[config.mk]
export PLATFORM = asap7
export DESIGN_NAME = serial_adder_flat
export DESIGN_NICKNAME = d
export VERILOG_FILES = /design/src/rtl/serial_adder_if.sv /design/src/rtl/serial_adder.sv /design/src/flat_wrapper.sv
export SDC_FILE = /design/constraint.sdc
export NUM_CORES = 1
export LEC_CHECK = 0
export BUFFER_PORTS_ARGS = -buffer_cell BUFx2_ASAP7_75t_R
export CAP_MARGIN = 20
export CORE_MARGIN = 1.5
export CORE_UTILIZATION = 42
export CORNER = BC
export DETAILED_ROUTE_END_ITERATION = 10
export GPL_TIMING_DRIVEN = 0
export HOLD_SLACK_MARGIN = 6.0
export PLACE_DENSITY_LB_ADDON = 0.08
export SYNTH_ARGS = -nofsm -noshare
export SYNTH_HDL_FRONTEND = slang
export SYNTH_SLANG_ARGS = --single-unit
[constraint.sdc]
# times in ps, capacitances in fF
create_clock -name clk -period 205 [get_ports clk]
set_clock_uncertainty 20 [all_clocks]
set_input_delay 41 -clock clk [delete_from_list [all_inputs] [get_ports clk]]
set_output_delay 41 -clock clk [all_outputs]
set_load 5 [all_outputs]
[src/rtl/serial_adder_if.sv]
// ---------------------------------------------------------------------------
// serial_adder_if
//   Handshake and operand/result bundle for the bit-serial adder.
//
//   Signals:
//     start     request to add op_a + op_b (driven by the requester)
//     op_a      operand A, WIDTH bits
//     op_b      operand B, WIDTH bits
//     busy      addition in progress
//     done      one-cycle pulse, sum/carry_out just updated
//     sum       low WIDTH bits of the result
//     carry_out result bit WIDTH
//
//   Modports:
//     master  requester side (drives start/operands, observes results)
//     slave   adder side (observes start/operands, drives results)
// ---------------------------------------------------------------------------
interface serial_adder_if #(
    parameter int WIDTH = 8
);

    logic             start;
    logic [WIDTH-1:0] op_a;
    logic [WIDTH-1:0] op_b;
    logic             busy;
    logic             done;
    logic [WIDTH-1:0] sum;
    logic             carry_out;

    modport master (
        output start,
        output op_a,
        output op_b,
        input  busy,
        input  done,
        input  sum,
        input  carry_out
    );

    modport slave (
        input  start,
        input  op_a,
        input  op_b,
        output busy,
        output done,
        output sum,
        output carry_out
    );

endinterface

[src/rtl/serial_adder.sv]
// ---------------------------------------------------------------------------
// half_adder
//   One-bit half adder, the combinational building block of the serial
//   adder's full-adder cell.
//
//   Ports:
//     a, b   input bits
//     s      a ^ b
//     c      a & b
// ---------------------------------------------------------------------------
module half_adder (
    input  logic a,
    input  logic b,
    output logic s,
    output logic c
);

    assign s = a ^ b;
    assign c = a & b;

endmodule

// ---------------------------------------------------------------------------
// serial_adder
//   Bit-serial unsigned adder. Operands are captured when start is accepted
//   in IDLE, then one bit pair per clock (LSB first) is added together with a
//   registered carry. After WIDTH steps the completed sum and final carry are
//   published on registered outputs and done pulses for one cycle.
//   Throughput is one addition per WIDTH+2 clocks.
//
//   state | meaning
//   ------+---------------------------------------------------------------
//   IDLE  | waiting for start; operands captured on the accepting edge
//   RUN   | one bit pair added per clock; busy high
//   DONE  | sum/carry_out freshly updated; done high for this single cycle
//
//   Ports:
//     clk     rising-edge clock
//     rst_n   asynchronous active-low reset
//     bus     serial_adder_if slave modport:
//               start, op_a, op_b in; busy, done, sum, carry_out out
// ---------------------------------------------------------------------------
module serial_adder #(
    parameter int WIDTH = 8
) (
    input  logic           clk,
    input  logic           rst_n,
    serial_adder_if.slave  bus
);

    localparam int CW = $clog2(WIDTH) + 1;
    localparam logic [CW-1:0] LAST_BIT = CW'(WIDTH - 1);

    typedef enum logic [1:0] {
        S_IDLE = 2'd0,
        S_RUN  = 2'd1,
        S_DONE = 2'd2
    } state_t;

    state_t state;
    state_t state_nxt;

    logic [WIDTH-1:0] sa;
    logic [WIDTH-1:0] sb;
    logic [WIDTH-1:0] sr;
    logic             carry;
    logic [CW-1:0]    cnt;

    logic [WIDTH-1:0] sum_q;
    logic             carry_out_q;
    logic             busy_q;
    logic             done_q;

    logic             load;
    logic             step;
    logic             last;

    logic             ha0_s;
    logic             ha0_c;
    logic             ha1_c;
    logic             bit_sum;
    logic             bit_carry;
    logic [WIDTH-1:0] sr_nxt;

    // -----------------------------------------------------------------------
    // Full adder cell from two half adders
    // -----------------------------------------------------------------------
    half_adder u_ha0 (
        .a (sa[0]),
        .b (sb[0]),
        .s (ha0_s),
        .c (ha0_c)
    );

    half_adder u_ha1 (
        .a (ha0_s),
        .b (carry),
        .s (bit_sum),
        .c (ha1_c)
    );

    assign bit_carry = ha0_c | ha1_c;

    // New sum bit enters at the MSB; after WIDTH steps bit 0 sits at LSB.
    assign sr_nxt = (sr >> 1) | {bit_sum, {(WIDTH-1){1'b0}}};

    // -----------------------------------------------------------------------
    // FSM
    // -----------------------------------------------------------------------
    always_ff @(posedge clk or negedge rst_n) begin
        if (!rst_n) begin
            state <= S_IDLE;
        end else begin
            state <= state_nxt;
        end
    end

    always_comb begin
        state_nxt = state;
        load      = 1'b0;
        step      = 1'b0;
        last      = 1'b0;
        case (state)
            S_IDLE: begin
                if (bus.start) begin
                    load      = 1'b1;
                    state_nxt = S_RUN;
                end
            end
            S_RUN: begin
                step = 1'b1;
                if (cnt == LAST_BIT) begin
                    last      = 1'b1;
                    state_nxt = S_DONE;
                end
            end
            S_DONE: begin
                state_nxt = S_IDLE;
            end
            default: begin
                state_nxt = S_IDLE;
            end
        endcase
    end

    // -----------------------------------------------------------------------
    // Datapath: operand shifters, carry flop, bit counter, result shifter
    // -----------------------------------------------------------------------
    always_ff @(posedge clk or negedge rst_n) begin
        if (!rst_n) begin
            sa    <= '0;
            sb    <= '0;
            sr    <= '0;
            carry <= 1'b0;
            cnt   <= '0;
        end else if (load) begin
            sa    <= bus.op_a;
            sb    <= bus.op_b;
            carry <= 1'b0;
            cnt   <= '0;
        end else if (step) begin
            sa    <= sa >> 1;
            sb    <= sb >> 1;
            sr    <= sr_nxt;
            carry <= bit_carry;
            cnt   <= cnt + CW'(1);
        end
    end

    // -----------------------------------------------------------------------
    // Registered outputs. busy/done follow the next state so they line up
    // with the state register without any combinational output path.
    // sum/carry_out only change on the final RUN edge and otherwise hold.
    // -----------------------------------------------------------------------
    always_ff @(posedge clk or negedge rst_n) begin
        if (!rst_n) begin
            sum_q       <= '0;
            carry_out_q <= 1'b0;
            busy_q      <= 1'b0;
            done_q      <= 1'b0;
        end else begin
            busy_q <= (state_nxt == S_RUN);
            done_q <= (state_nxt == S_DONE);
            if (last) begin
                sum_q       <= sr_nxt;
                carry_out_q <= bit_carry;
            end
        end
    end

    assign bus.busy      = busy_q;
    assign bus.done      = done_q;
    assign bus.sum       = sum_q;
    assign bus.carry_out = carry_out_q;

endmodule

[src/flat_wrapper.sv]
// flat-port wrapper written by rule: the top's interface ports become plain ports
module serial_adder_flat 
#(
    parameter int WIDTH = 8
)
  (clk, rst_n, bus_start, bus_op_a, bus_op_b, bus_busy, bus_done, bus_sum, bus_carry_out);
  serial_adder_if #(.WIDTH(WIDTH)) bus_i ();
  input  logic clk;
  input  logic rst_n;
  input wire logic [$bits(bus_i.start)-1:0] bus_start;
  input wire logic [$bits(bus_i.op_a)-1:0] bus_op_a;
  input wire logic [$bits(bus_i.op_b)-1:0] bus_op_b;
  output wire logic [$bits(bus_i.busy)-1:0] bus_busy;
  output wire logic [$bits(bus_i.done)-1:0] bus_done;
  output wire logic [$bits(bus_i.sum)-1:0] bus_sum;
  output wire logic [$bits(bus_i.carry_out)-1:0] bus_carry_out;
  assign bus_i.start = bus_start;
  assign bus_i.op_a = bus_op_a;
  assign bus_i.op_b = bus_op_b;
  assign bus_busy = bus_i.busy;
  assign bus_done = bus_i.done;
  assign bus_sum = bus_i.sum;
  assign bus_carry_out = bus_i.carry_out;
  serial_adder #(.WIDTH(WIDTH)) u_core (.clk(clk), .rst_n(rst_n), .bus(bus_i));
endmodule
[asap7_excerpts/config.mk]
# Some lines of asap7/config.mk
# The design's config.mk overrides what is set with ?=.
export DONT_USE_CELLS          = *x1p*_ASAP7* *xp*_ASAP7*
export DONT_USE_CELLS          += SDF* ICG*
export PLACE_DENSITY ?= 0.60
export MIN_ROUTING_LAYER       ?= M2
export MIN_CLK_ROUTING_LAYER   ?= M4
export MAX_ROUTING_LAYER       ?= M7
[asap7_excerpts/tech.lef]
# Some lines of asap7/lef/asap7_tech_1x_201209.lef
LAYER M2
  TYPE ROUTING ;
  DIRECTION HORIZONTAL ;
  WIDTH 0.018 ;
  PITCH 0.045 0.036 ;
END M2
LAYER M3
  TYPE ROUTING ;
  DIRECTION VERTICAL ;
  PITCH 0.036 ;
  WIDTH 0.018 ;
END M3
LAYER M4
  TYPE ROUTING ;
  DIRECTION HORIZONTAL ;
  PITCH 0.048 ;
  WIDTH 0.024 ;
END M4
LAYER M5
  TYPE ROUTING ;
  DIRECTION VERTICAL ;
  PITCH 0.048 ;
  WIDTH 0.024 ;
END M5
LAYER M6
  TYPE ROUTING ;
  DIRECTION HORIZONTAL ;
  PITCH 0.064 ;
  WIDTH 0.032 ;
END M6
LAYER M7
  TYPE ROUTING ;
  DIRECTION VERTICAL ;
  PITCH 0.064 ;
  WIDTH 0.032 ;
  TYPE ROUTING ;
  DIRECTION VERTICAL ;
END M7
# Some lines of asap7/lef/asap7sc7p5t_28_R_1x_220121a.lef
SITE asap7sc7p5t
  CLASS CORE ;
  SIZE 0.054 BY 0.270 ;
END asap7sc7p5t
[asap7_excerpts/setRC.tcl]
# Some lines of asap7/setRC.tcl
# kohm/um and fF/um, for estimates until the routed wires are extracted.
set_layer_rc -layer M2 -resistance 4.62311E-02 -capacitance 1.84542E-01
set_layer_rc -layer M3 -resistance 3.63251E-02 -capacitance 1.53955E-01
set_layer_rc -layer M4 -resistance 2.03083E-02 -capacitance 1.89434E-01
set_layer_rc -layer M5 -resistance 1.93005E-02 -capacitance 1.71593E-01
set_layer_rc -layer M6 -resistance 1.18619E-02 -capacitance 1.76146E-01
set_layer_rc -layer M7 -resistance 1.25311E-02 -capacitance 1.47030E-01
set_wire_rc -signal -resistance 3.23151E-02 -capacitance 1.73323E-01
set_wire_rc -clock -resistance 5.13971E-02 -capacitance 1.44549E-01
[asap7_excerpts/cells.lib]
/* An excerpt, not the whole library; the values are those that the flow read. It holds, for a
   selection of cell families, the type with the most instances after synthesis of run 1. It also
   covers part of the worst setup path after synthesis of run 1. Some of that path's arcs have their
   delay table, with only the index points near the path's slews and loads. The other tables are
   samples, cut to their first index points. Units and nominal conditions, the same in each file,
   are given once. Other cells, attributes and tables are omitted. */
/* asap7/lib/NLDM/asap7sc7p5t_AO_RVT_FF_nldm_211120.lib.gz */
library (asap7sc7p5t_AO_RVT_FF_nldm_211120) {
  delay_model : table_lookup;
  capacitive_load_unit (1,ff);
  leakage_power_unit : "1pW";
  time_unit : "1ps";
  voltage_unit : "1V";
  nom_temperature : 0;
  nom_voltage : 0.77;
  operating_conditions (PVT_0P77V_0C) {
    process : 1;
    temperature : 0;
    voltage : 0.77;
  }
  cell (AO21x1_ASAP7_75t_R) {
    area : 0.08748;
    leakage_power () {
      value : 82.0151;
    }
    pin (Y) {
      direction : output;
      function : "(A1 * A2) + (B)";
    }
    pin (A1) {
      direction : input;
      capacitance : 0.620008;
    }
    pin (A2) {
      direction : input;
      capacitance : 0.634173;
    }
    pin (B) {
      direction : input;
      capacitance : 0.634463;
    }
  }
}
/* asap7/lib/NLDM/asap7sc7p5t_INVBUF_RVT_FF_nldm_220122.lib.gz */
library (asap7sc7p5t_INVBUF_RVT_FF_nldm_211120) {
  cell (INVx1_ASAP7_75t_R) {
    area : 0.04374;
    leakage_power () {
      value : 32.6162;
    }
    pin (Y) {
      direction : output;
      function : "!A";
    }
    pin (A) {
      direction : input;
      capacitance : 0.683716;
    }
  }
}
/* asap7/lib/NLDM/asap7sc7p5t_SIMPLE_RVT_FF_nldm_211120.lib.gz */
library (asap7sc7p5t_SIMPLE_RVT_FF_nldm_250407) {
  lu_table_template (delay_template_7x7) {
    variable_1 : input_net_transition;
    variable_2 : total_output_net_capacitance;
  }
  cell (AND3x1_ASAP7_75t_R) {
    area : 0.08748;
    cell_leakage_power : 64.4823;
    leakage_power () {
      value : 64.4823;
    }
    pin (Y) {
      direction : output;
      function : "(A * B * C)";
    }
    pin (A) {
      direction : input;
      capacitance : 0.653322;
    }
    pin (B) {
      direction : input;
      capacitance : 0.612447;
    }
    pin (C) {
      direction : input;
      capacitance : 0.645417;
    }
  }
  cell (AND5x2_ASAP7_75t_R) {
    area : 0.2916;
    pin (Y) {
      direction : output;
      function : "(A * B * C * D * E)";
      timing () {
        related_pin : "E";
        timing_sense : positive_unate;
        timing_type : combinational;
        cell_fall (delay_template_7x7) {
          index_1 ("10, 20");
          index_2 ("5.76, 11.52, 23.04");
          values ( \
            "28.2885, 35.6332, 49.3983", \
            "31.6945, 39.0312, 52.8023" \
          );
        }
      }
    }
    pin (A) {
      direction : input;
      capacitance : 1.08663;
    }
    pin (B) {
      direction : input;
      capacitance : 1.0386;
    }
    pin (C) {
      direction : input;
      capacitance : 1.07039;
    }
    pin (D) {
      direction : input;
      capacitance : 1.03709;
    }
    pin (E) {
      direction : input;
      capacitance : 1.02537;
    }
  }
  cell (NAND2x1_ASAP7_75t_R) {
    area : 0.08748;
    pin (Y) {
      direction : output;
      function : "(!A) + (!B)";
      timing () {
        related_pin : "B";
        timing_sense : negative_unate;
        timing_type : combinational;
        cell_rise (delay_template_7x7) {
          index_1 ("5, 10");
          index_2 ("0.72, 1.44");
          values ( \
            "6.22961, 8.31209", \
            "7.80387, 9.91639" \
          );
        }
      }
    }
    pin (A) {
      direction : input;
      capacitance : 1.07898;
    }
    pin (B) {
      direction : input;
      capacitance : 1.08055;
    }
  }
  cell (NOR2x2_ASAP7_75t_R) {
    area : 0.1458;
    pin (Y) {
      direction : output;
      function : "(!A * !B)";
      timing () {
        related_pin : "A";
        timing_sense : negative_unate;
        timing_type : combinational;
        cell_fall (delay_template_7x7) {
          index_1 ("40, 80, 160");
          index_2 ("1.44, 2.88");
          values ( \
            "13.7775, 16.8085", \
            "17.9366, 21.8517", \
            "23.6692, 28.6913" \
          );
        }
      }
    }
    pin (A) {
      direction : input;
      capacitance : 2.10831;
    }
    pin (B) {
      direction : input;
      capacitance : 2.22658;
    }
  }
}
/* asap7/lib/NLDM/asap7sc7p5t_SEQ_RVT_FF_nldm_220123.lib */
library (asap7sc7p5t_SEQ_RVT_FF_nldm_220123) {
  lu_table_template (delay_template_7x7) {
    variable_1 : input_net_transition;
    variable_2 : total_output_net_capacitance;
  }
  power_lut_template (passive_power_template_7x1) {
    variable_1 : input_transition_time;
  }
  cell (DFFASRHQNx1_ASAP7_75t_R) {
    area : 0.37908;
    leakage_power () {
      value : 190.671;
    }
    pin (QN) {
      direction : output;
      function : "IQN";
      timing () {
        related_pin : "CLK";
        timing_sense : non_unate;
        timing_type : rising_edge;
        cell_rise (delay_template_7x7) {
          index_1 ("5, 10");
          index_2 ("2.88, 5.76, 11.52");
          values ( \
            "46.3054, 55.9834, 72.4464", \
            "47.8334, 57.5094, 74.0094" \
          );
        }
      }
    }
    pin (CLK) {
      direction : input;
      capacitance : 0.503152;
      internal_power () {
        when : "(!D * !RESETN * !SETN * !QN)";
        rise_power (passive_power_template_7x1) {
          index_1 ("5, 10, 20");
          values ( \
            "0.3345, 0.32966, 0.324972" \
          );
        }
      }
    }
    pin (D) {
      direction : input;
      capacitance : 0.623429;
    }
    pin (RESETN) {
      direction : input;
      capacitance : 0.802909;
    }
    pin (SETN) {
      direction : input;
      capacitance : 1.16446;
    }
    ff (IQN,IQNN) {
      clear : "!SETN";
      clocked_on : "CLK";
      next_state : "!D";
      preset : "!RESETN";
    }
  }
}
# --- Word level (Yosys, flattened, before mapping) ---
# Cells that the tools add are included.
word_totals:
  reg_bits: 42
  inputBits: 19
  out_inout_bits: 11
  word_cells: 41
op_classes:
  add_sub_neg: 1
  n_eq_ne: 4
  n_mux: 16
  bitwise: 7
  n_reduce_logical: 3
op_table:
  columns: ["op", "n"]
  rows:
  - ["$mux 8", 4]
  - ["$mux 4", 2]
  - ["$or 7x8->8", 1]
  - ["$mux 1", 7]
  - ["$add 4x1->4 const B", 1]
  - ["$eq 2x1->1 const B", 2]
  - ["$eq 4x3->1 const B", 1]
  - ["$mux 2", 2]
  - ["$pmux 2 s2", 1]
  - ["$and 1x1->1", 2]
  - ["$eq 2x2->1 const B", 1]
  - ["$logic_not 2->1", 1]
  - ["$reduce_and 2->1", 1]
  - ["$reduce_bool 2->1", 1]
  - ["$xor 1x1->1", 2]
  - ["$not 1->1", 1]
  - ["$or 1x1->1", 1]

# --- Logic depth before layout (Yosys ltp) ---
# Gate-level depths: netlist of run 1.
logic_depth:
  word_depth: 5
  mapped_depth: 5

# --- By module ---
# A second synthesis of run 1 with hierarchy kept.
hier_totals:
  cells_unflattened: 192
  hier_area_um2: 29.408
modules_own_cells:
  columns: ["module", "instances", "cells_each", "area_each_um2", "seq_area_each_um2"]
  rows:
  - ["serial_adder", 1, 188, 28.883, 14.784]
  - ["half_adder", 2, 2, 0.262, 0.000]

# --- Least setup slack after synthesis of run 1 ---
# Ideal clock, no wire load.
synth_timing:
  path_kind: "register to register"
  start: "register u_core.cnt[0]"
  end: "register u_core.sum_q[7], in the netlist u_core.bus.sum[7]"
  arrival_time_ps: 136.3
  path_slack_ps: 34.0
  path_stages_with_launch: 6
  n_path_buf: 1
  period_less_slack_ps: 171.0
  path_cell_list: "DFFASRHQNx1 -> NOR2x2 -> AND5x2 -> BUFx12f -> NAND2x1 -> OA21x2"
synth_via:
  elab_chain_cells: 3
synth_rtl:
  columns: ["element", "line_no", "source"]
  rows:
  - ["from (decl)", "serial_adder.sv:67", "logic [CW-1:0] cnt;"]
  - ["from (signal assigned)", "serial_adder.sv:166", "cnt <= cnt + CW'(1);"]
  - ["$eq 4x3->1", "serial_adder.sv:132", "if (cnt == LAST_BIT) begin"]
  - ["$mux 1", "serial_adder.sv:132", null]
  - ["$mux 1", "serial_adder.sv:123", "case (state)"]
  - ["to (signal assigned)", "serial_adder.sv:185", "sum_q <= sr_nxt;"]
  - ["to (decl)", "serial_adder.sv:69", "logic [WIDTH-1:0] sum_q;"]
# No other way between the ends.
# A chain may end at the register's enable or synchronous reset.

# --- Cells and area after synthesis of run 1, for the excerpt's cell types ---
synth_cell_usage:
  columns: ["cell_type", "n", "total_area_um2"]
  rows:
  - ["DFFASRHQNx1", 39, 14.784]
  - ["INVx1", 31, 1.356]
  - ["AND3x1", 24, 2.100]
  - ["AO21x1", 16, 1.400]
  - ["NAND2x1", 10, 0.875]
  - ["AND5x2", 1, 0.292]
  - ["NOR2x2", 1, 0.146]
  - ["other types (20)", 62, 7.261]
  - ["all cells", 184, 28.212]

# --- Worst setup path after synthesis of run 1, arc by arc ---
# Ideal clock, no wire load.
synth_path_start:
  path_kind: "register to register"
  launch_clock_arrival_ps: 0.0
synth_arcs:
  columns: ["cell_type", "arc", "edges", "input_transition_ps", "fanout", "load_fF", "cell_delay_ps"]
  rows:
  - ["DFFASRHQNx1", "CLK -> QN", "rise -> rise", 0.0, 6, 5.21, 52.6]
  - ["NOR2x2", "A -> Y", "rise -> fall", 40.7, 2, 2.07, 15.2]
  - ["AND5x2", "E -> Y", "fall -> fall", 16.6, 2, 3.93, 28.2]
  - ["BUFx12f", "A -> Y", "fall -> fall", 14.3, 10, 10.26, 16.5]
  - ["NAND2x1", "B -> Y", "fall -> rise", 8.9, 1, 0.64, 7.2]
  - ["OA21x2", "B -> Y", "rise -> rise", 15.0, 1, 0.62, 16.6]
synth_capture:
  arrival_time_ps: 136.3
  required_ps: 170.3
  path_slack_ps: 34.0

==> impl_metrics.yaml, run 1 <==
global_route:
  grt_max_degree: 40
  globalRouteTotalUtil: 0.0503
  busiest_layer: "M2"
  gr-total-overflow: 0
  use_m3: 0.103
  grt_pass1_wl_um: 824
  grt_use_m4: 0.0203
  grt_pass1_vias: 1861
  m2_usage: 0.106
clock_tree:
  clock_sinks: 39
  cts_buffers: 5
  clk_pin_slew_worst_paths_ps: 27
  cts-root-buf: "BUFx2"
  cts_tree: "done"
  post_cts_resize_count: 0
  h-tree-depth: 2
  clock_path_buffers: 2
  worstSkewPairLatency_ps: 39
setup_path:
  worstPathArrival_ps: 126
  crit_buf_inv: 2
  crit_chain: "INVx3 > BUFx2"
  crit_slowest_cell: "DFFASRHQNx1"
  slowest_delay_ps: 52
  startpoint: "u_core.state[0]"
  path_max_fanout: 6
  rr_worst_depth: 5
  crit_path_end_kind: "primary output"
  cp_top_family: "flip-flops"
  worstReg2RegStart: "u_core.state[0]"
  cp-start-kind: "flop"
  cp.required_ps: 144
  crit_type: "reg2out"
  cp.depth: 2
power_and_ir_drop:
  leakage_uw: 0.0160
  p_int_uw: 945
  power_frac_comb: 0.500
  p_sw_uw: 604
  finalPower_uw: 1550
  pwr-share-clk: 0.115
  peakVddDrop_mv: 7.74
  power.density_mw_per_mm2: 44200
  sw_frac_of_total: 0.390
  seq_power_share: 0.384
flow_run:
  drv_cap: 0
floorplan:
  die_h_um: 11.2
  die_w_um: 11.2
  core_sq_um: 63.8
  ios: 30
  initial_core_util: 0.442
  num_rows: 29
  dieArea_sq_um: 125
route:
  wl_per_cell_um: 1.51
  ant_nets: 0
  first_pass_iters: 3
  drc_errors: 0
  wl_m3_um: 241
  first_iter_violations: 36
  wl_m4_um: 35
  vias_per_cell: 5.85
  vias: 1888
  wl_m2_um: 198
  wl_um: 489
synth:
  synth_compound_area_frac: 0.222
  synthesis.instances: 184
  ys.flop_type: "DFFASRHQNx1"
  synth_comb_area_leader: "compound AO/OA/AOI/OAI gates"
  avgSynthCellArea_sq_um: 0.153
  synthAdderAreaFrac: 0.00724
  seq_area_frac_synth: 0.524
  netlist_area_sq_um: 28.2
  synth_xor_area_frac: 0
  synthArstFlopShare: 1.00
  synth_warnings: 1
  synth-seq-cells: 39
  yosys.cell_types.count: 27
  synthSimpleGateAreaFrac: 0.143
final_layout:
  finish.utilization: 0.549
  antenna_cells: 0
  fin_cells: 323
  syn_to_final_growth_pct: 24.1
  drive_above_1_share: 0.275
  nets: 285
min_path:
  hp-class: "in2async"
placed_design:
  hpwl_um: 358
  placedCellCount: 308
  gp_congestion: 0.511
  port-buffer-count: 28
run_status:
  run_status: "finished, final reports clean"
sta:
  rsz0062_at_grt: "no"
  drv_slew: 0
  fin_tns_setup_ps: 0
  relSlewSlack: 0.601
  post-route-min-period_ps: 187
  setup_violations: 0
  fmax_mhz: 5360
  timing.final.hold_violations: 0
  timing.final.crit_share: 0.911
  worst_slew_pin_slew_ps: 128
  whs_ps: 12.1
layer usage:
| metal | part of all wire | vias up |
|---|---|---|
| M5 | 0.029 | 0 |
| M1 | - | 730 |
| M2 | 0.40 | 1070 |
| M6 | 0 | 0 |
| M4 | 0.072 | 17 |
| M7 | 0 | - |
| M3 | 0.49 | 71 |
per-stage QoR:
stage / instance area [sq um] / setup WS [ps]
3_5_place_dp: 33.6 / 26.9
4_1_cts: 34.8 / 0.867
3_3_place_gp: 33.6 / 27.0
5_1_grt: 35.0 / 12.8
2_1_floorplan: 29.9 / 34.0
6_report: 35.0 / 18.3
synthesized netlist by cell type, types with 2 or more instances:
cell type | instances | area [sq um]
BUFx2 | 6 | 0.437
INVx1 | 31 | 1.36
AO22x1 | 4 | 0.525
AOI22x1 | 12 | 1.75
NAND2x1 | 10 | 0.875
AOI21x1 | 7 | 0.816
AND3x1 | 24 | 2.10
OR3x1 | 2 | 0.175
AO21x1 | 16 | 1.40
DFFASRHQNx1 | 39 | 14.8
OA21x2 | 12 | 1.22
BUFx3 | 2 | 0.175
BUFx6f | 2 | 0.292
OAI21x1 | 2 | 0.233
NOR2x1 | 3 | 0.262
final cells by class:
type	instances	area, sq um
plain buffers	12	1.39
tie cells	39	1.71
fillers	369	28.8
inverters	32	1.43
flip-flops and latches	39	14.8
repair buffers	37	2.76
well taps	58	1.69
clock buffers	7	0.773
multi-input cells	99	10.5
power by group through the flow:
stage               Clock, uW  Combinational (uW)  Sequential (uW)
floorplan                   0                 654              594
global placement            0                 755              604
detailed placement          0                 760              606
CTS                       182                 764              596
global route              189                 814              603
finish                    179                 775              595
timing repair:
item | 4_1_cts | 5_1_grt
hold endpoints to repair | 10 | 0
setup buffers | 1 | 3
endpoints found under the setup margin | 1 | 1
pin swaps | 0 | 0
hold buffers | 5 | 0
cell usage in the layout, fill, tap and decap left out, drive strengths merged:
master,Yosys,routed
AO221,1,1
NAND2,10,10
INV,32,32
FA,1,1
AOI22,12,12
AND2,1,1
OAI22,1,1
DFFASRHQN,39,39
TIEHI,1,39
BUF,13,56
OA21,12,12
NOR2,4,4
AND3,24,24
OAI21,2,2
OR3,2,2
AO22,4,4
AOI21,7,7
AO21,16,16
AND5,1,1
OR4,1,1
state kept, by name, indices dropped and copies added (netlist names):
| name | flops |
|---|---|
| u_core.cnt | 4 |
| u_core.state | 1 |
| u_core.bus.sum | 8 |
| u_core.sr | 7 |
| u_core.sa | 8 |
| u_core.sb | 8 |
| u_core.bus.done | 1 |
| u_core.bus.carry_out | 1 |
| u_core.carry | 1 |
worst register-to-register path, delay by kind of cell, from the launching register on:
family	cells	stage delay (ps)
buffers and inverters	3	58
AO/OA/AOI/OAI	2	43
flip-flops	1	51
logic make-up (layout without fill, tap and decap cells):
group | count (synthesis) | after routing
AND/OR/NAND/NOR | 43 | 43
adder cells (fa/ha/maj) | 1 | 1
flip-flops | 39 | 39
buffers and inverters | 45 | 88
AO/OA/AOI/OAI | 55 | 55
other | 1 | 39
path summary, 6_finish.rpt:
kind	to	slack, ps
hold / removal	u_core.bus.sum[3]	12
hold reg to reg	u_core.sa[4]	18
setup reg to reg	u_core.cnt[3]	19
max in group asynchronous	u_core.sa[5]	124
setup / recovery	bus_busy	18
min in group clk	u_core.sa[7]	15
(Power assumes the default switching activity.)
==> run 2: changes to the inputs <==
--- a/config.mk
+++ b/config.mk
@@ -7,6 +7,8 @@
 export LEC_CHECK = 0
 export BUFFER_PORTS_ARGS = -buffer_cell BUFx2_ASAP7_75t_R
 export CAP_MARGIN = 20
+export CELL_PAD_IN_SITES_DETAIL_PLACEMENT = 1
+export CELL_PAD_IN_SITES_GLOBAL_PLACEMENT = 1
 export CORE_MARGIN = 1.5
 export CORE_UTILIZATION = 42
 export CORNER = BC
==> constraint.sdc (replaced) <==
# times in ps, capacitances in fF
create_clock -name clk -period 180 [get_ports clk]
set_clock_uncertainty 20 [all_clocks]
set_input_delay 36 -clock clk [delete_from_list [all_inputs] [get_ports clk]]
set_output_delay 36 -clock clk [all_outputs]
set_load 5 [all_outputs]
==> impl_metrics.yaml, run 2 (synthesis gave the netlist of run 1 again) <==
placed_design:
  port-buffer-count: 28
  hpwl_um: 390
  gp_congestion: 0.510
  placedCellCount: 308
power_and_ir_drop:
  p_sw_uw: 711
  p_int_uw: 1110
  pwr-share-clk: 0.107
  leakage_uw: 0.0166
  peakVddDrop_mv: 7.92
  power.density_mw_per_mm2: 51200
  power_frac_comb: 0.522
  seq_power_share: 0.371
  sw_frac_of_total: 0.391
final_layout:
  final_common_cell: "BUFx2"
  nets: 289
  antenna_cells: 0
  fin_cells: 328
  syn_to_final_growth_pct: 25.9
  fillers: 469
  finish.utilization: 0.557
  drive_above_1_share: 0.289
  final_cell_mix: "BUFx2, DFFASRHQNx1, TIEHIx1, INVx1, AND3x1"
global_route:
  grt_pass1_vias: 1872
  globalRouteTotalUtil: 0.0556
  gr-total-overflow: 0
  grt_max_degree: 40
  grt_pass1_wl_um: 897
clock_tree:
  cts_tree: "done"
  cts_buffers: 5
  cts-root-buf: "BUFx2"
  clk_pin_slew_worst_paths_ps: 27
  clock_sinks: 39
  h-tree-depth: 2
  worstSkewPairLatency_ps: 39
  clock_path_buffers: 2
route:
  ant_nets: 0
  wl_um: 546
  vias_per_cell: 5.92
  first_iter_violations: 31
  wl_m3_um: 264
  wl_per_cell_um: 1.66
  first_pass_iters: 2
  wl_m4_um: 43
  drc_errors: 0
  vias: 1943
  wl_m2_um: 220
floorplan:
  initial_core_util: 0.442
  dieArea_sq_um: 125
  core_sq_um: 63.8
  num_rows: 29
  die_h_um: 11.2
  die_w_um: 11.2
  ios: 30
flow_run:
  drv_cap: 0
setup_path:
  path_max_fanout: 10
  rr_worst_depth: 5
  cp.depth: 5
  worstReg2RegStart: "u_core.state[0]"
  rr_endpoint: "u_core.bus.sum[3]"
  crit_chain: "INVx3 > BUFx4f > AND5x2 > BUFx6f > OA21x2"
  crit_path_end_kind: "flop"
  rrSetupSlack_ps: -6
  cp.required_ps: 187
  slowest_delay_ps: 52
  cp_top_family: "flip-flops"
  crit_type: "reg2reg"
  cp-start-kind: "flop"
  crit_buf_inv: 3
  crit_slowest_cell: "DFFASRHQNx1"
  worstPathArrival_ps: 193
sta:
  drv_slew: 0
  fmax_mhz: 5380
  worst_slew_pin_slew_ps: 130
  timing.final.hold_violations: 0
  post-route-min-period_ps: 186
  whs_ps: 7.72
  timing.final.crit_share: 1.03
  relSlewSlack: 0.592
  setup_violations: 10
  fin_ws_ps: -5.79
  rsz0062_at_grt: "yes"
run_status:
  violations: "setup timing"
  run_status: "complete, but fails checks"
min_path:
  hp-class: "in2async"
-- run 2: changes by cell type in the layout (fill, tap and decap cells not counted), sizes merged --
cell / before / now
BUF: 56 / 61
-- run 2: worst register-to-register path: stages, from the launching register on --
cell and delay, ps:
DFFASRHQNx1 52, INVx3 10, BUFx4f 18, AND5x2 36, BUFx6f 18, OA21x2 20
-- run 2: power groups by stage --
stage	Combinational [uW]	Sequential [uW]	Clock (uW)
finish	951	675	195
global route	992	684	207
CTS	914	676	199
detailed placement	870	692	0
global placement	862	689	0
floorplan	745	677	0
-- run 2: stage by stage --
step	setup TNS, ps	instance area (sq um)	power [uW]	worst slack (ps)
2_1_floorplan	0	29.9	1420	8.99
3_3_place_gp	-0.164	33.6	1550	-0.128
3_5_place_dp	-1.03	33.6	1560	-0.800
4_1_cts	-30.4	35.2	1790	-4.51
5_1_grt	-73.1	35.5	1880	-8.38
6_report	-41.5	35.5	1820	-5.79
-- run 2: worst max-delay path by stage --
| stage | slack [ps] | end | start |
|---|---|---|---|
| after floorplan | 9 | u_core.bus.sum[7] | u_core.cnt[0] |
| after global placement | -0.1 | u_core.bus.sum[5] | u_core.cnt[0] |
| after detailed placement | -0.8 | u_core.bus.sum[3] | u_core.cnt[0] |
| after CTS | -5 | bus_busy | u_core.state[0] |
| after global routing | -8 | bus_busy | u_core.state[0] |
| final | -6 | u_core.bus.sum[3] | u_core.state[0] |
-- run 2: area by class of cell --
type | instances | area [sq um] | share of cell area
tie | 39 | 1.71 | 0.0480
multi-input combinational | 99 | 10.5 | 0.295
sequential | 39 | 14.8 | 0.416
timing repair buffer | 41 | 3.22 | 0.0907
tap | 58 | 1.69 | 0.0476
clock buffer | 8 | 0.744 | 0.0209
inverter | 32 | 1.43 | 0.0402
buffer | 12 | 1.46 | 0.0410
-- run 2: routing by layer --
metal / vias to the layer above / share of wire / track usage
M6: 0 / 0 / 0
M7: - / 0 / 0
M3: 79 / 0.48 / 0.108
M5: 0 / 0.033 / 0.0160
M2: 1104 / 0.40 / 0.124
M1: 739 / - / -
M4: 21 / 0.079 / 0.0242
-- run 2: timing repair --
item / 4_1_cts / 5_1_grt
setup buffers: 4 / 4
endpoints found under the hold margin: 41 / 0
setup endpoints to repair: 10 / 16
resized for setup: 7 / 2
hold buffers: 5 / 0
==> run 3: changes to the inputs <==
--- a/config.mk
+++ b/config.mk
@@ -16,6 +16,8 @@
 export GPL_TIMING_DRIVEN = 0
 export HOLD_SLACK_MARGIN = 6.0
 export PLACE_DENSITY_LB_ADDON = 0.08
+export REMOVE_ABC_BUFFERS = 1
 export SYNTH_ARGS = -nofsm -noshare
 export SYNTH_HDL_FRONTEND = slang
 export SYNTH_SLANG_ARGS = --single-unit
+export TNS_END_PERCENT = 50
==> impl_metrics.yaml, run 3 (synthesis gave the netlist of run 1 again) <==
setup_path:
  crit_type: "reg2out"
  worstPathArrival_ps: 126
  crit_chain: "INVx4 > BUFx6f"
  path_max_fanout: 5
  slowest_delay_ps: 55
  cp-start-kind: "flop"
  crit_slowest_cell: "DFFASRHQNx1"
  cp.required_ps: 124
  crit_path_end_kind: "primary output"
final_layout:
  antenna_cells: 0
  nets: 301
  final_cell_mix: "BUFx2, DFFASRHQNx1, TIEHIx1, INVx1, AND3x1"
  drive_above_1_share: 0.319
  syn_to_final_growth_pct: 30.3
  final_common_cell: "BUFx2"
power_and_ir_drop:
  p_int_uw: 1130
  peakVddDrop_mv: 8.26
  p_sw_uw: 757
  leakage_uw: 0.0177
  sw_frac_of_total: 0.400
  pwr-share-clk: 0.108
  power_frac_comb: 0.532
  power.density_mw_per_mm2: 51400
  seq_power_share: 0.360
floorplan:
  ios: 30
  die_h_um: 11.2
  die_w_um: 11.2
  num_rows: 29
  dieArea_sq_um: 125
  initial_core_util: 0.442
  core_sq_um: 63.8
route:
  drc_errors: 0
  ant_nets: 0
  wl_um: 626
  first_pass_iters: 3
  vias_per_cell: 6.02
  wl_per_cell_um: 1.84
  vias: 2046
  first_iter_violations: 36
sta:
  setup_violations: 6
  whs_ps: 9.37
  relSlewSlack: 0.552
  rsz0062_at_grt: "yes"
  fin_ws_ps: -2.42
  drv_slew: 0
  timing.final.crit_share: 1.01
  post-route-min-period_ps: 182
  worst_slew_pin_slew_ps: 143
  fmax_mhz: 5480
  timing.final.hold_violations: 0
clock_tree:
  cts_tree: "done"
  cts_buffers: 5
  cts-root-buf: "BUFx2"
  clock_path_buffers: 2
  clk_pin_slew_worst_paths_ps: 30
  h-tree-depth: 2
  worstSkewPairLatency_ps: 41
  clock_sinks: 39
global_route:
  grt_max_degree: 40
  globalRouteTotalUtil: 0.0622
  gr-total-overflow: 0
  grt_pass1_vias: 1983
  grt_pass1_wl_um: 975
run_status:
  run_status: "complete, but fails checks"
  violations: "setup timing"
placed_design:
  hpwl_um: 331
  port-buffer-count: 29
  place_ws_ps: -128
  gp_congestion: 0.507
min_path:
  hp-class: "in2reg"
flow_run:
  drv_cap: 0
## run 3: routing by layer
metal | part of all wire | routed length (um) | vias to the layer above | GRT usage
M1 | - | - | 769 | -
M2 | 0.42 | 261 | 1162 | 0.143
M3 | 0.47 | 296 | 90 | 0.119
M4 | 0.059 | 37 | 25 | 0.0187
M5 | 0.048 | 30 | 0 | 0.0227
M6 | 0 | 0 | 0 | 0
M7 | 0 | 0 | - | 0
## run 3: power groups by stage
stage | registers, uW | logic, uW | clock network (uW)
after CTS | 678 | 982 | 204
final | 680 | 1010 | 204
after global placement | 730 | 779 | 0
after global routing | 690 | 1050 | 216
after floorplan | 709 | 668 | 0
after detailed placement | 733 | 786 | 0
## run 3: stage by stage
step / instance area [sq um] / total power [uW] / setup TNS, ps / cells / utilization
4_1_cts: 36.1 / 1860 / -9.40 / 333 / 0.566
5_1_grt: 36.8 / 1950 / -82.4 / 340 / 0.576
3_5_place_dp: 32.2 / 1520 / -3976 / 296 / 0.505
3_3_place_gp: 32.2 / 1510 / -3929 / 296 / 0.505
6_report: 36.8 / 1890 / -7.36 / 340 / 0.576
2_1_floorplan: 28.4 / 1380 / -2699 / 209 / -
## run 3: timing repair
action | CTS | global route
pin swaps | 2 | 5
cloned | 4 | 0
hold endpoints to repair | 41 | 4
setup buffers | 20 | 5
hold buffers | 5 | 3
resized for setup | 10 | 2
endpoints found under the setup margin | 41 | 13
## run 3: worst max-delay path: cells and delay by family (launching register included)
family	cells	cell delay, ps
flops	1	55
buf+inv	2	29
## run 3: worst paths after layout
path | start | cells past startpoint | endpoint | slack (ps)
min reg2reg | u_core.sa[6] | 1 | u_core.sa[6] | 18
min in group asynchronous | rst_n | 3 | u_core.bus.sum[0] | 13
max in group asynchronous | rst_n | 3 | u_core.sa[3] | 88
max reg2reg | u_core.state[0] | 6 | u_core.sb[6] | -1
min | bus_op_b[7] | 4 | u_core.sb[7] | 9
max | u_core.state[0] | 2 | bus_busy | -2
## run 3: cell type report
| cell class | count | area (sq um) |
|---|---|---|
| fill | 475 | 27.1 |
| inverter | 32 | 1.46 |
| clock buffer | 6 | 0.598 |
| timing repair inverter | 1 | 0.0583 |
| multi-input combinational | 101 | 10.9 |
| clock inverter | 2 | 0.175 |
| timing repair buffer | 62 | 5.38 |
| sequential | 39 | 14.8 |
| tie | 39 | 1.71 |
| tap | 58 | 1.69 |
